$ cat config.mk
export PLATFORM = ihp-sg13g2
export DESIGN_NAME = id_stage_param
export DESIGN_NICKNAME = d
export VERILOG_FILES = /design/src/rtl/id_stage_param.sv
export SDC_FILE = /design/constraint.sdc
export NUM_CORES = 1
export LEC_CHECK = 0
export ABC_AREA = 1
export CAP_MARGIN = 10
export CORE_ASPECT_RATIO = 1.1
export CORE_MARGIN = 20
export CORE_UTILIZATION = 50
export CTS_CLUSTER_SIZE = 6
export DETAILED_ROUTE_END_ITERATION = 8
export DONT_BUFFER_PORTS = 1
export GPL_ROUTABILITY_DRIVEN = 0
export PLACE_DENSITY_LB_ADDON = 0.05
export SLEW_MARGIN = 25
export SYNTH_ARGS = -nofsm -noshare
export SYNTH_HDL_FRONTEND = slang
export SYNTH_SLANG_ARGS = --single-unit
$ cat constraint.sdc
create_clock -name clk -period 15.15 [get_ports clk]
set_clock_uncertainty 0.05 [all_clocks]
set_input_delay 1.515 -clock clk [delete_from_list [all_inputs] [get_ports clk]]
set_output_delay 1.515 -clock clk [all_outputs]
set_load 0.02 [all_outputs]
$ cat src/rtl/id_stage_param.sv
// -----------------------------------------------------------------------------
// id_stage_param
//
// Instruction-decode stage between instruction fetch and the execute FIFO.
// Decodes the opcode into a class, reads two operands from an internal
// register file with same-cycle write-back bypass, tracks pending
// destinations in a per-register scoreboard to stall RAW/WAW hazards, and
// hands decoded packets downstream through a single-entry valid/ready
// output register.
//
// Ports
//   clk            clock, all state on rising edge
//   reset          asynchronous, active-high reset
//   instr_valid    fetch offers an instruction
//   instr_ready    stage accepts the offered instruction this cycle (comb.)
//   instruction    {opcode, rd, rs1, rs2, unused...} MSB-first
//   wb_valid       write-back strobe
//   wb_addr        write-back register index (>= NUM_REGS is ignored)
//   wb_data        write-back value
//   out_valid      decoded packet available
//   out_ready      execute FIFO can take the packet
//   out_data       {op_b, op_a, opcode, rd}
//   busy_mask      scoreboard pending bits, one per register
//   illegal_count  saturating count of dropped illegal opcodes
//   stall_count    saturating count of cycles stalled on a hazard
// -----------------------------------------------------------------------------
module id_stage_param #(
    parameter int DATA_W   = 16,
    parameter int NUM_REGS = 16,
    parameter int ADDR_W   = 4,
    parameter int OPC_W    = 5,
    parameter int INSTR_W  = 32,
    parameter int CNT_W    = 8,
    localparam int PKT_W   = 2*DATA_W + OPC_W + ADDR_W
) (
    input  logic                clk,
    input  logic                reset,
    input  logic                instr_valid,
    output logic                instr_ready,
    input  logic [INSTR_W-1:0]  instruction,
    input  logic                wb_valid,
    input  logic [ADDR_W-1:0]   wb_addr,
    input  logic [DATA_W-1:0]   wb_data,
    output logic                out_valid,
    input  logic                out_ready,
    output logic [PKT_W-1:0]    out_data,
    output logic [NUM_REGS-1:0] busy_mask,
    output logic [CNT_W-1:0]    illegal_count,
    output logic [CNT_W-1:0]    stall_count
);

    // Opcode set
    localparam logic [OPC_W-1:0] OP_MOV            = OPC_W'(0);
    localparam logic [OPC_W-1:0] OP_ADD            = OPC_W'(1);
    localparam logic [OPC_W-1:0] OP_SUB            = OPC_W'(2);
    localparam logic [OPC_W-1:0] OP_AND            = OPC_W'(3);
    localparam logic [OPC_W-1:0] OP_OR             = OPC_W'(4);
    localparam logic [OPC_W-1:0] OP_NOT            = OPC_W'(5);
    localparam logic [OPC_W-1:0] OP_MULT           = OPC_W'(6);
    localparam logic [OPC_W-1:0] OP_DIV            = OPC_W'(7);
    localparam logic [OPC_W-1:0] OP_CMP            = OPC_W'(8);
    localparam logic [OPC_W-1:0] OP_OB_CHECK       = OPC_W'(9);
    localparam logic [OPC_W-1:0] OP_VELOCITY_GUARD = OPC_W'(10);
    localparam logic [OPC_W-1:0] OP_MOVE_LEFT      = OPC_W'(11);
    localparam logic [OPC_W-1:0] OP_MOVE_RIGHT     = OPC_W'(12);
    localparam logic [OPC_W-1:0] OP_STOP           = OPC_W'(13);
    localparam logic [OPC_W-1:0] OP_CONTINUE       = OPC_W'(14);

    localparam logic [CNT_W-1:0] CNT_MAX = {CNT_W{1'b1}};

    // W: reads rs1/rs2, writes rd. R: reads only. M: no register traffic.
    typedef enum logic [1:0] {CLS_W, CLS_R, CLS_M, CLS_ILL} op_class_e;

    // ---------------------------------------------------------------- fields
    logic [OPC_W-1:0]  opcode;
    logic [ADDR_W-1:0] rd, rs1, rs2;

    assign opcode = instruction[INSTR_W-1 -: OPC_W];
    assign rd     = instruction[INSTR_W-OPC_W-1 -: ADDR_W];
    assign rs1    = instruction[INSTR_W-OPC_W-ADDR_W-1 -: ADDR_W];
    assign rs2    = instruction[INSTR_W-OPC_W-2*ADDR_W-1 -: ADDR_W];

    generate
        if (INSTR_W > OPC_W + 3*ADDR_W) begin : g_pad
            logic unused_instr_bits;
            assign unused_instr_bits = ^instruction[INSTR_W-OPC_W-3*ADDR_W-1:0];
        end
    endgenerate

    // ----------------------------------------------------------------- state
    logic [DATA_W-1:0]   rf_q [NUM_REGS];
    logic [NUM_REGS-1:0] busy_q, busy_d;
    logic                out_valid_q, out_valid_d;
    logic [PKT_W-1:0]    out_data_q, out_data_d;
    logic [CNT_W-1:0]    illegal_cnt_q, illegal_cnt_d;
    logic [CNT_W-1:0]    stall_cnt_q, stall_cnt_d;

    // ---------------------------------------------------------------- decode
    op_class_e op_class;

    always_comb begin
        case (opcode)
            OP_MOV, OP_ADD, OP_SUB, OP_AND,
            OP_OR, OP_NOT, OP_MULT, OP_DIV:                 op_class = CLS_W;
            OP_CMP, OP_OB_CHECK, OP_VELOCITY_GUARD:         op_class = CLS_R;
            OP_MOVE_LEFT, OP_MOVE_RIGHT, OP_STOP,
            OP_CONTINUE:                                    op_class = CLS_M;
            default:                                        op_class = CLS_ILL;
        endcase
    end

    // One-hot views of the register indices; out-of-range indices map to all
    // zeros, so they neither hit the scoreboard nor write the register file.
    logic [NUM_REGS-1:0] rd_oh, rs1_oh, rs2_oh, wb_oh;

    always_comb begin
        rd_oh  = '0;
        rs1_oh = '0;
        rs2_oh = '0;
        wb_oh  = '0;
        for (int i = 0; i < NUM_REGS; i++) begin
            rd_oh[i]  = (rd  == ADDR_W'(i));
            rs1_oh[i] = (rs1 == ADDR_W'(i));
            rs2_oh[i] = (rs2 == ADDR_W'(i));
            wb_oh[i]  = wb_valid && (wb_addr == ADDR_W'(i));
        end
    end

    // ------------------------------------------------------- operand read
    logic [DATA_W-1:0] rf_a, rf_b, op_a, op_b;

    always_comb begin
        // NOTE: every variable gets a default before the loop so no path
        // leaves it unassigned; otherwise synthesis would infer a latch.
        rf_a = '0;
        rf_b = '0;
        for (int i = 0; i < NUM_REGS; i++) begin
            if (rs1_oh[i]) rf_a = rf_q[i];
            if (rs2_oh[i]) rf_b = rf_q[i];
        end
    end

    // Same-cycle write-back bypass: a value being written now is the value read.
    assign op_a = (wb_valid && wb_addr == rs1) ? wb_data : rf_a;
    assign op_b = (wb_valid && wb_addr == rs2) ? wb_data : rf_b;

    // --------------------------------------------------------------- hazard
    // A register being written back this cycle is no longer pending, which
    // lets a stalled instruction go in the very cycle its source arrives.
    logic [NUM_REGS-1:0] eff_busy;
    logic                src_hazard, dst_hazard, hazard;

    assign eff_busy   = busy_q & ~wb_oh;
    assign src_hazard = |(eff_busy & (rs1_oh | rs2_oh));
    assign dst_hazard = |(eff_busy & rd_oh);

    always_comb begin
        case (op_class)
            CLS_W:   hazard = src_hazard | dst_hazard;
            CLS_R:   hazard = src_hazard;
            default: hazard = 1'b0;
        endcase
    end

    assign instr_ready = !hazard && (!out_valid_q || out_ready);

    // ----------------------------------------------------------- next state
    logic accept, legal_accept;

    assign accept       = instr_valid && instr_ready;
    assign legal_accept = accept && (op_class != CLS_ILL);

    always_comb begin
        out_valid_d   = legal_accept || (out_valid_q && !out_ready);
        out_data_d    = out_data_q;
        busy_d        = busy_q & ~wb_oh;
        illegal_cnt_d = illegal_cnt_q;
        stall_cnt_d   = stall_cnt_q;

        if (legal_accept) begin
            if (op_class == CLS_M)
                out_data_d = {{(2*DATA_W){1'b0}}, opcode, rd};
            else
                out_data_d = {op_b, op_a, opcode, rd};
        end

        // Applied after the write-back clear so a same-edge set wins.
        if (legal_accept && op_class == CLS_W)
            busy_d = busy_d | rd_oh;

        if (accept && op_class == CLS_ILL && illegal_cnt_q != CNT_MAX)
            illegal_cnt_d = illegal_cnt_q + CNT_W'(1);

        if (instr_valid && hazard && stall_cnt_q != CNT_MAX)
            stall_cnt_d = stall_cnt_q + CNT_W'(1);
    end

    // ------------------------------------------------------------ registers
    always_ff @(posedge clk or posedge reset) begin
        if (reset) begin
            // NOTE: the register file is architecturally defined as zero
            // after reset, so it is built from resettable flops rather than
            // a RAM macro with undefined contents.
            for (int i = 0; i < NUM_REGS; i++) rf_q[i] <= '0;
            busy_q        <= '0;
            out_valid_q   <= 1'b0;
            out_data_q    <= '0;
            illegal_cnt_q <= '0;
            stall_cnt_q   <= '0;
        end else begin
            // NOTE: non-blocking assignments so every register samples the
            // pre-edge values, independent of statement order.
            for (int i = 0; i < NUM_REGS; i++)
                if (wb_oh[i]) rf_q[i] <= wb_data;
            busy_q        <= busy_d;
            out_valid_q   <= out_valid_d;
            out_data_q    <= out_data_d;
            illegal_cnt_q <= illegal_cnt_d;
            stall_cnt_q   <= stall_cnt_d;
        end
    end

    assign out_valid     = out_valid_q;
    assign out_data      = out_data_q;
    assign busy_mask     = busy_q;
    assign illegal_count = illegal_cnt_q;
    assign stall_count   = stall_cnt_q;

endmodule

==> results of run 1 <==
==> final cells by class <==
type / instances / area [µm²]
timing repair buffer: 226 / 1640
clock buffer: 65 / 2750
inverter: 140 / 833
fill: 3645 / 29700
multi-input combinational: 1472 / 13500
sequential: 330 / 16200
==> metrics by stage <==
step | total power, mW | cell area [µm²] | hold WS, ns
detailed placement | 1.87 | 32100 | 0.235
global placement | 1.86 | 32100 | 0.229
floorplan | 1.79 | 32800 | 0.218
CTS | 2.72 | 34800 | 0.244
global route | 2.81 | 34800 | 0.267
finish | 2.73 | 34800 | 0.249
==> tightest hold or removal path, delay by kind of cell (launching register included) <==
family / cells / cell delay, ns
AND/OR/NAND/NOR: 1 / 0.04
AO/OA/AOI/OAI: 1 / 0.05
flip-flops: 1 / 0.17
==> layer usage <==
metal | vias up | part of all wire, % | track usage, %
Metal5 | - | 0.74 | 0.0901
Metal4 | 68 | 9.7 | 2.05
Metal3 | 978 | 46 | 23.0
Metal2 | 8022 | 44 | 32.8
Metal1 | 7738 | - | -
==> flip-flops by register name, summed over array words and instances, names as in the netlist <==
signal         flops
busy_mask         16
illegal_count      8
out_data          41
out_valid          1
rf_q             256
stall_count        8
==> placed cells by master (no fill, tap or decap) <==
cell type    n
inv_1      121
nor4_1      14
buf_16      56
a21oi_2      2
buf_1      226
xnor2_1     11
inv_8        2
and2_1      10
inv_4        4
nand2b_1     1
nand3_1     23
a21o_1       1
nand2_1    221
nor2b_1     46
nor3_1      36
nand2_2    111
buf_8        9
nand2b_2     1
nor2b_2     10
nor2_2      41
a221oi_1     8
o21ai_1    133
xor2_1       5
nor2_1     294
a22oi_1    175
inv_2       13
nor3_2       2
or2_1        1
dfrbpq_1   330
a21oi_1    207
nand4_1    119
==> cells by family after synthesis <==
| kind of cell | after synthesis | synth area share [%] |
|---|---|---|
| AND/OR/NAND/NOR | 930 | 24.7 |
| flip-flops | 330 | 49.4 |
| XOR/XNOR | 16 | 0.709 |
| AO/OA/AOI/OAI | 526 | 15.7 |
| buffers and inverters | 338 | 9.58 |
==> worst min path at each step <==
| stage | slack [ns] | start | end |
|---|---|---|---|
| after floorplan | 0.22 | rf_q[185]$_DFFE_PP0P_ | rf_q[185]$_DFFE_PP0P_ |
| after global placement | 0.23 | rf_q[188]$_DFFE_PP0P_ | rf_q[188]$_DFFE_PP0P_ |
| after detailed placement | 0.24 | rf_q[252]$_DFFE_PP0P_ | rf_q[252]$_DFFE_PP0P_ |
| after CTS | 0.24 | rf_q[188]$_DFFE_PP0P_ | rf_q[188]$_DFFE_PP0P_ |
| after global routing | 0.27 | rf_q[187]$_DFFE_PP0P_ | rf_q[187]$_DFFE_PP0P_ |
| final | 0.25 | rf_q[188]$_DFFE_PP0P_ | rf_q[188]$_DFFE_PP0P_ |
==> report_power, final <==
part	switching, mW	internal (mW)	total (mW)
Combinational	0.169	0.114	0.283
Clock	0.286	0.576	0.864
Sequential	0.147	1.43	1.58
==> out/qor.txt, run 1 <==
Net Count, Synth: 2197
Synth Register Bits: 330
Family with the most delay on the worst path: simple AND/OR/NAND/NOR gates
TritonCTS clock tree: done
Crit path to: instr_ready
Synth warn: 1
Antenna violations before repair: 0
Die Wd: 284 µm
Final slew viol count: 0
Final WS setup: 10.66 ns
WL per Instance: 42.8 µm
Worst min path class: reg -> reg
Antenna Cells: 0
Commonest cells in the netlist: dfrbpq_1, nor2_1, nand2_1
Slowest stage delay, CP: 0.27 ns
Final number of setup-violating endpoints: 0
Netlist cell types: 33
Share of layout cells above drive strength 1: 11.2%
DRT Wirelength: 95600 µm
Worst Path Required: 13.59 ns
R2r endpoint: out_data[39]$_DFFE_PP0P_
Static Leak: 2050 nW
Endpoints failing hold: 0
RSZ-0062 raised after global routing: false
Top-count cell post-synth: dfrbpq_1
WP data arrival: 2.93 ns
R2r setup slk: 12.95 ns
Area contributors post-synth: dfrbpq_1, nor2_1, a22oi_1, a21oi_1, nand2_1
Vias per cell: 7.53
Tapcells: 0
Root buf cell: buf_8
Worst path bufs/invs: 2
Setup TNS: 0 ns
Vias in the first global route: 16268
# port buffers: 0
Gr ovfl total: 0
Clock Sink Count: 330
Final instance count without filler cells: 2233
Reg-to-reg startpoint: busy_mask[15]$_DFF_PP0_
GRT Util Overall: 14.1%
Critical path's slowest cell: buf_1
Worst-Margin Slew: 0.816 ns
Clock slew at reported path FFs: 0.03 ns
WHS Path Cells: 2
I/O pin count: 132
Worst-Skew Late Latency: 0.35 ns
Initial drt markers: 1427
Post-synth top flop: dfrbpq_1
Number of max-cap violations: 0
Hold_buf cts: 0
Post-Syn Area: 0.0328 mm²
DR pass1 iterations: 5
Area grow syn2layout: 6.38%
Dpl ws: 10.67 ns
Final Cycle Share: 29.6%
Most frequent cell on the critical path: nand2_2
Syn_area_per_cell: 15.3 µm²
Critical Path Source Type: input port
R2R cell count: 15
# DRC: 0
Cell count after synthesis: 2140
Fmax: 223 MHz
Clock buffer depth: 3
First-pass GRT wire length: 136000 µm
DR WL Metal3: 43800 µm
Area leader, netlist: dfrbpq_1
Max-fanout violation count: 0
Hpwl dp: 73200 µm
Critical Path Stages: 13
Routed wl Metal4: 9240 µm
Largest net degree at the start of global routing: 67
Max VDD drop: 2740 µV
Crit path cell chain: inv_4 > nor3_2 > nand2b_2 > buf_1 > nand2_2 > nor2b_1 > nor2_2 > nand2_2 > nor2_2 > nand2_1 > nand2_2 > nand2_2 > a21oi_2
Initial Util: 50.8%
Height of the die: 308 µm
Register area share after synthesis: 49.4%
Post-layout min period: 4.49 ns
Die area: 0.0876 mm²
Worst Setup SP: wb_valid
CTS H-tree depth: 3
Via count: 16806
Endpoint class of the critical path: primary output
Core region area: 0.0645 mm²
Nets: 2291
FP Rows: 70
Post-CTS Setup Bufs: 0
CTS Buf Count: 64
Post-synth top area share: 49.4%
WL Metal2: 41900 µm
Cell area power density: 78.3 mW/mm²
Final ANT Viol Nets: 0
Share of the core filled with cells: 54.0%
Status: finished clean
Worst-path fanout max: 8
WS Path Type: in -> out
Placed insts: 2168
Max_slew headroom: 67.4%
Post-CTS Resized: 0
No activity file was read; power rests on OpenSTA's default activity.
==> run 2: changes to the inputs <==
--- a/config.mk
+++ b/config.mk
@@ -5,7 +5,7 @@
 export SDC_FILE = /design/constraint.sdc
 export NUM_CORES = 1
 export LEC_CHECK = 0
-export ABC_AREA = 1
+export ABC_AREA = 0
 export CAP_MARGIN = 10
 export CORE_ASPECT_RATIO = 1.1
 export CORE_MARGIN = 20
==> constraint.sdc (replaced) <==
create_clock -name clk -period 4.6 [get_ports clk]
set_clock_uncertainty 0.05 [all_clocks]
set_input_delay 0.46 -clock clk [delete_from_list [all_inputs] [get_ports clk]]
set_output_delay 0.46 -clock clk [all_outputs]
set_load 0.02 [all_outputs]
==> out/qor.txt, run 2 <==
TritonCTS clock tree: done
Area leader, netlist: dfrbpq_1
HP Start: instr_valid
WHS Path Cells: 2
Max-fanout violation count: 0
Commonest non-fill, non-tap cell in the layout: dfrbpq_1
Share of layout cells above drive strength 1: 5.95%
Dpl ws: 1.42 ns
Max_slew headroom: 51.5%
Height of the die: 296 µm
Area contributors post-synth: dfrbpq_1, mux2_1, a22oi_1, buf_1, nand4_1
Max VDD drop: 6880 µV
Post-synth top flop: dfrbpq_1
Worst-path fanout max: 8
Number of max-cap violations: 0
CTS Buf Count: 64
Endpoint class of the critical path: flip-flop
WHS Endpoint: out_valid$_DFF_PP0_
Tapcells: 0
Biggest register: rf_q
Endpoints failing hold: 0
Status: finished clean
Final slew viol count: 0
Gr ovfl total: 0
Final Cycle Share: 60.8%
Antenna Cells: 0
Post-CTS Resized: 0
Post-synth top area share: 54.4%
Nets: 1620
Worst Path Required: 4.77 ns
# port buffers: 0
Worst-Skew Late Latency: 0.34 ns
# DRC: 0
Core region area: 0.0578 mm²
Antenna violations before repair: 0
Vias per cell: 8.58
Reg-to-reg startpoint: busy_mask[10]$_DFF_PP0_
Net Count, Synth: 1523
RSZ-0062 raised after global routing: false
FP Rows: 66
Final number of setup-violating endpoints: 0
R2R cell count: 10
Netlist cell types: 31
Clock buffer depth: 3
First-pass GRT wire length: 116000 µm
Largest net degree at the start of global routing: 19
Cell count after synthesis: 1466
CTS H-tree depth: 3
Root buf cell: buf_8
Fmax: 358 MHz
Synth warn: 1
Clock slew at reported path FFs: 0.02 ns
Static Leak: 1810 nW
Hpwl dp: 59500 µm
Setup TNS: 0 ns
Via count: 13398
Max FFs per register: 256
Post-Syn Area: 0.0297 mm²
R2r endpoint: out_data[15]$_DFFE_PP0P_
Final WS setup: 1.80 ns
Area grow syn2layout: 9.13%
DR pass1 iterations: 4
Worst-Margin Slew: 1.22 ns
WS Path Type: in -> reg
Worst min path class: in -> reg
DRT Wirelength: 82500 µm
Register area share after synthesis: 54.4%
Commonest cells in the netlist: dfrbpq_1, mux2_1, a22oi_1
R2r setup slk: 2.40 ns
Hold_buf cts: 0
Post-layout min period: 2.80 ns
WL per Instance: 52.8 µm
Share of the core filled with cells: 56.1%
Clock Sink Count: 330
GRT Util Overall: 13.1%
Synth Register Bits: 330
Die Wd: 272 µm
WP data arrival: 2.96 ns
Top-count cell post-synth: dfrbpq_1
Syn_area_per_cell: 20.3 µm²
Total power: 8.72 mW
Cell area power density: 269 mW/mm²
Critical Path Source Type: input port
I/O pin count: 132
Vias in the first global route: 13394
Initial Util: 51.4%
Post-CTS Setup Bufs: 0
Initial drt markers: 1044
Final ANT Viol Nets: 0
Most frequent cells in the layout: dfrbpq_1, mux2_1, a22oi_1, buf_1
Die area: 0.0806 mm²
run 2: changes by cell type after synthesis, sizes merged, moves of 22 or more:
| cell | previous run | this run |
|---|---|---|
| mux2 | 0 | 264 |
| nor2 | 335 | 73 |
| a22oi | 175 | 259 |
| nand2 | 332 | 23 |
| a21oi | 209 | 3 |
| nand4 | 119 | 71 |
| o21ai | 133 | 42 |
| nand2b | 2 | 24 |
| buf | 198 | 146 |
| inv | 140 | 9 |
| nor3 | 38 | 80 |
| a21o | 1 | 35 |
run 2: cell type report:
| type | instances | area (µm²) |
|---|---|---|
| Inverter | 9 | 50.8 |
| Multi-Input combinational cell | 981 | 12200 |
| Fill cell | 2933 | 25400 |
| Clock buffer | 65 | 2750 |
| Sequential cell | 330 | 16200 |
| Timing Repair Buffer | 177 | 1280 |
run 2: how the worst max path moves through the flow:
stage	startpoint	end	slack (ns)	cells after the start
floorplan	reset	busy_mask[0]$_DFF_PP0_	1.08	1
global route	wb_addr[3]	out_data[13]$_DFFE_PP0P_	1.61	11
detailed placement	wb_addr[3]	out_data[11]$_DFFE_PP0P_	1.42	11
finish	wb_addr[2]	out_data[15]$_DFFE_PP0P_	1.80	11
CTS	wb_addr[2]	out_data[16]$_DFFE_PP0P_	1.78	11
global placement	wb_addr[2]	out_data[15]$_DFFE_PP0P_	1.44	11
run 2: kinds of logic after synthesis:
group | synth area share (%)
compound gates | 12.4
xor+xnor | 1.07
buf+inv | 4.63
flops | 54.4
mux | 16.1
simple gates | 11.4
run 2: per-stage QoR:
stage	area [µm²]	instances	hold slack, ns
global placement	29700	1497	0.271
CTS	32400	1562	0.156
finish	32400	1562	0.181
detailed placement	29700	1497	0.273
floorplan	29700	1466	0.260
global route	32400	1562	0.156
run 2: power by group:
part	internal [mW]	switching [mW]
logic	0.382	0.310
registers	4.74	0.458
clock network	1.90	0.933
total	7.01	1.70
run 2: critical path, stage by stage:
cell and delay [ns]:
nand2b_1 0.21, nor2_1 0.58, o21ai_1 0.17, a22oi_1 0.18, o21ai_1 0.15, o21ai_1 0.15, a221oi_1 0.15, nand3b_1 0.43
buf_1 0.20, buf_1 0.15, a21o_1 0.14
run 2: routing by layer:
| metal | wire [µm] | vias to the layer above | GRT usage [%] |
|---|---|---|---|
| Metal1 | - | 5945 | - |
| Metal2 | 37100 | 6463 | 29.6 |
| Metal3 | 37100 | 914 | 21.4 |
| Metal4 | 7520 | 76 | 1.86 |
| Metal5 | 793 | - | 0.353 |
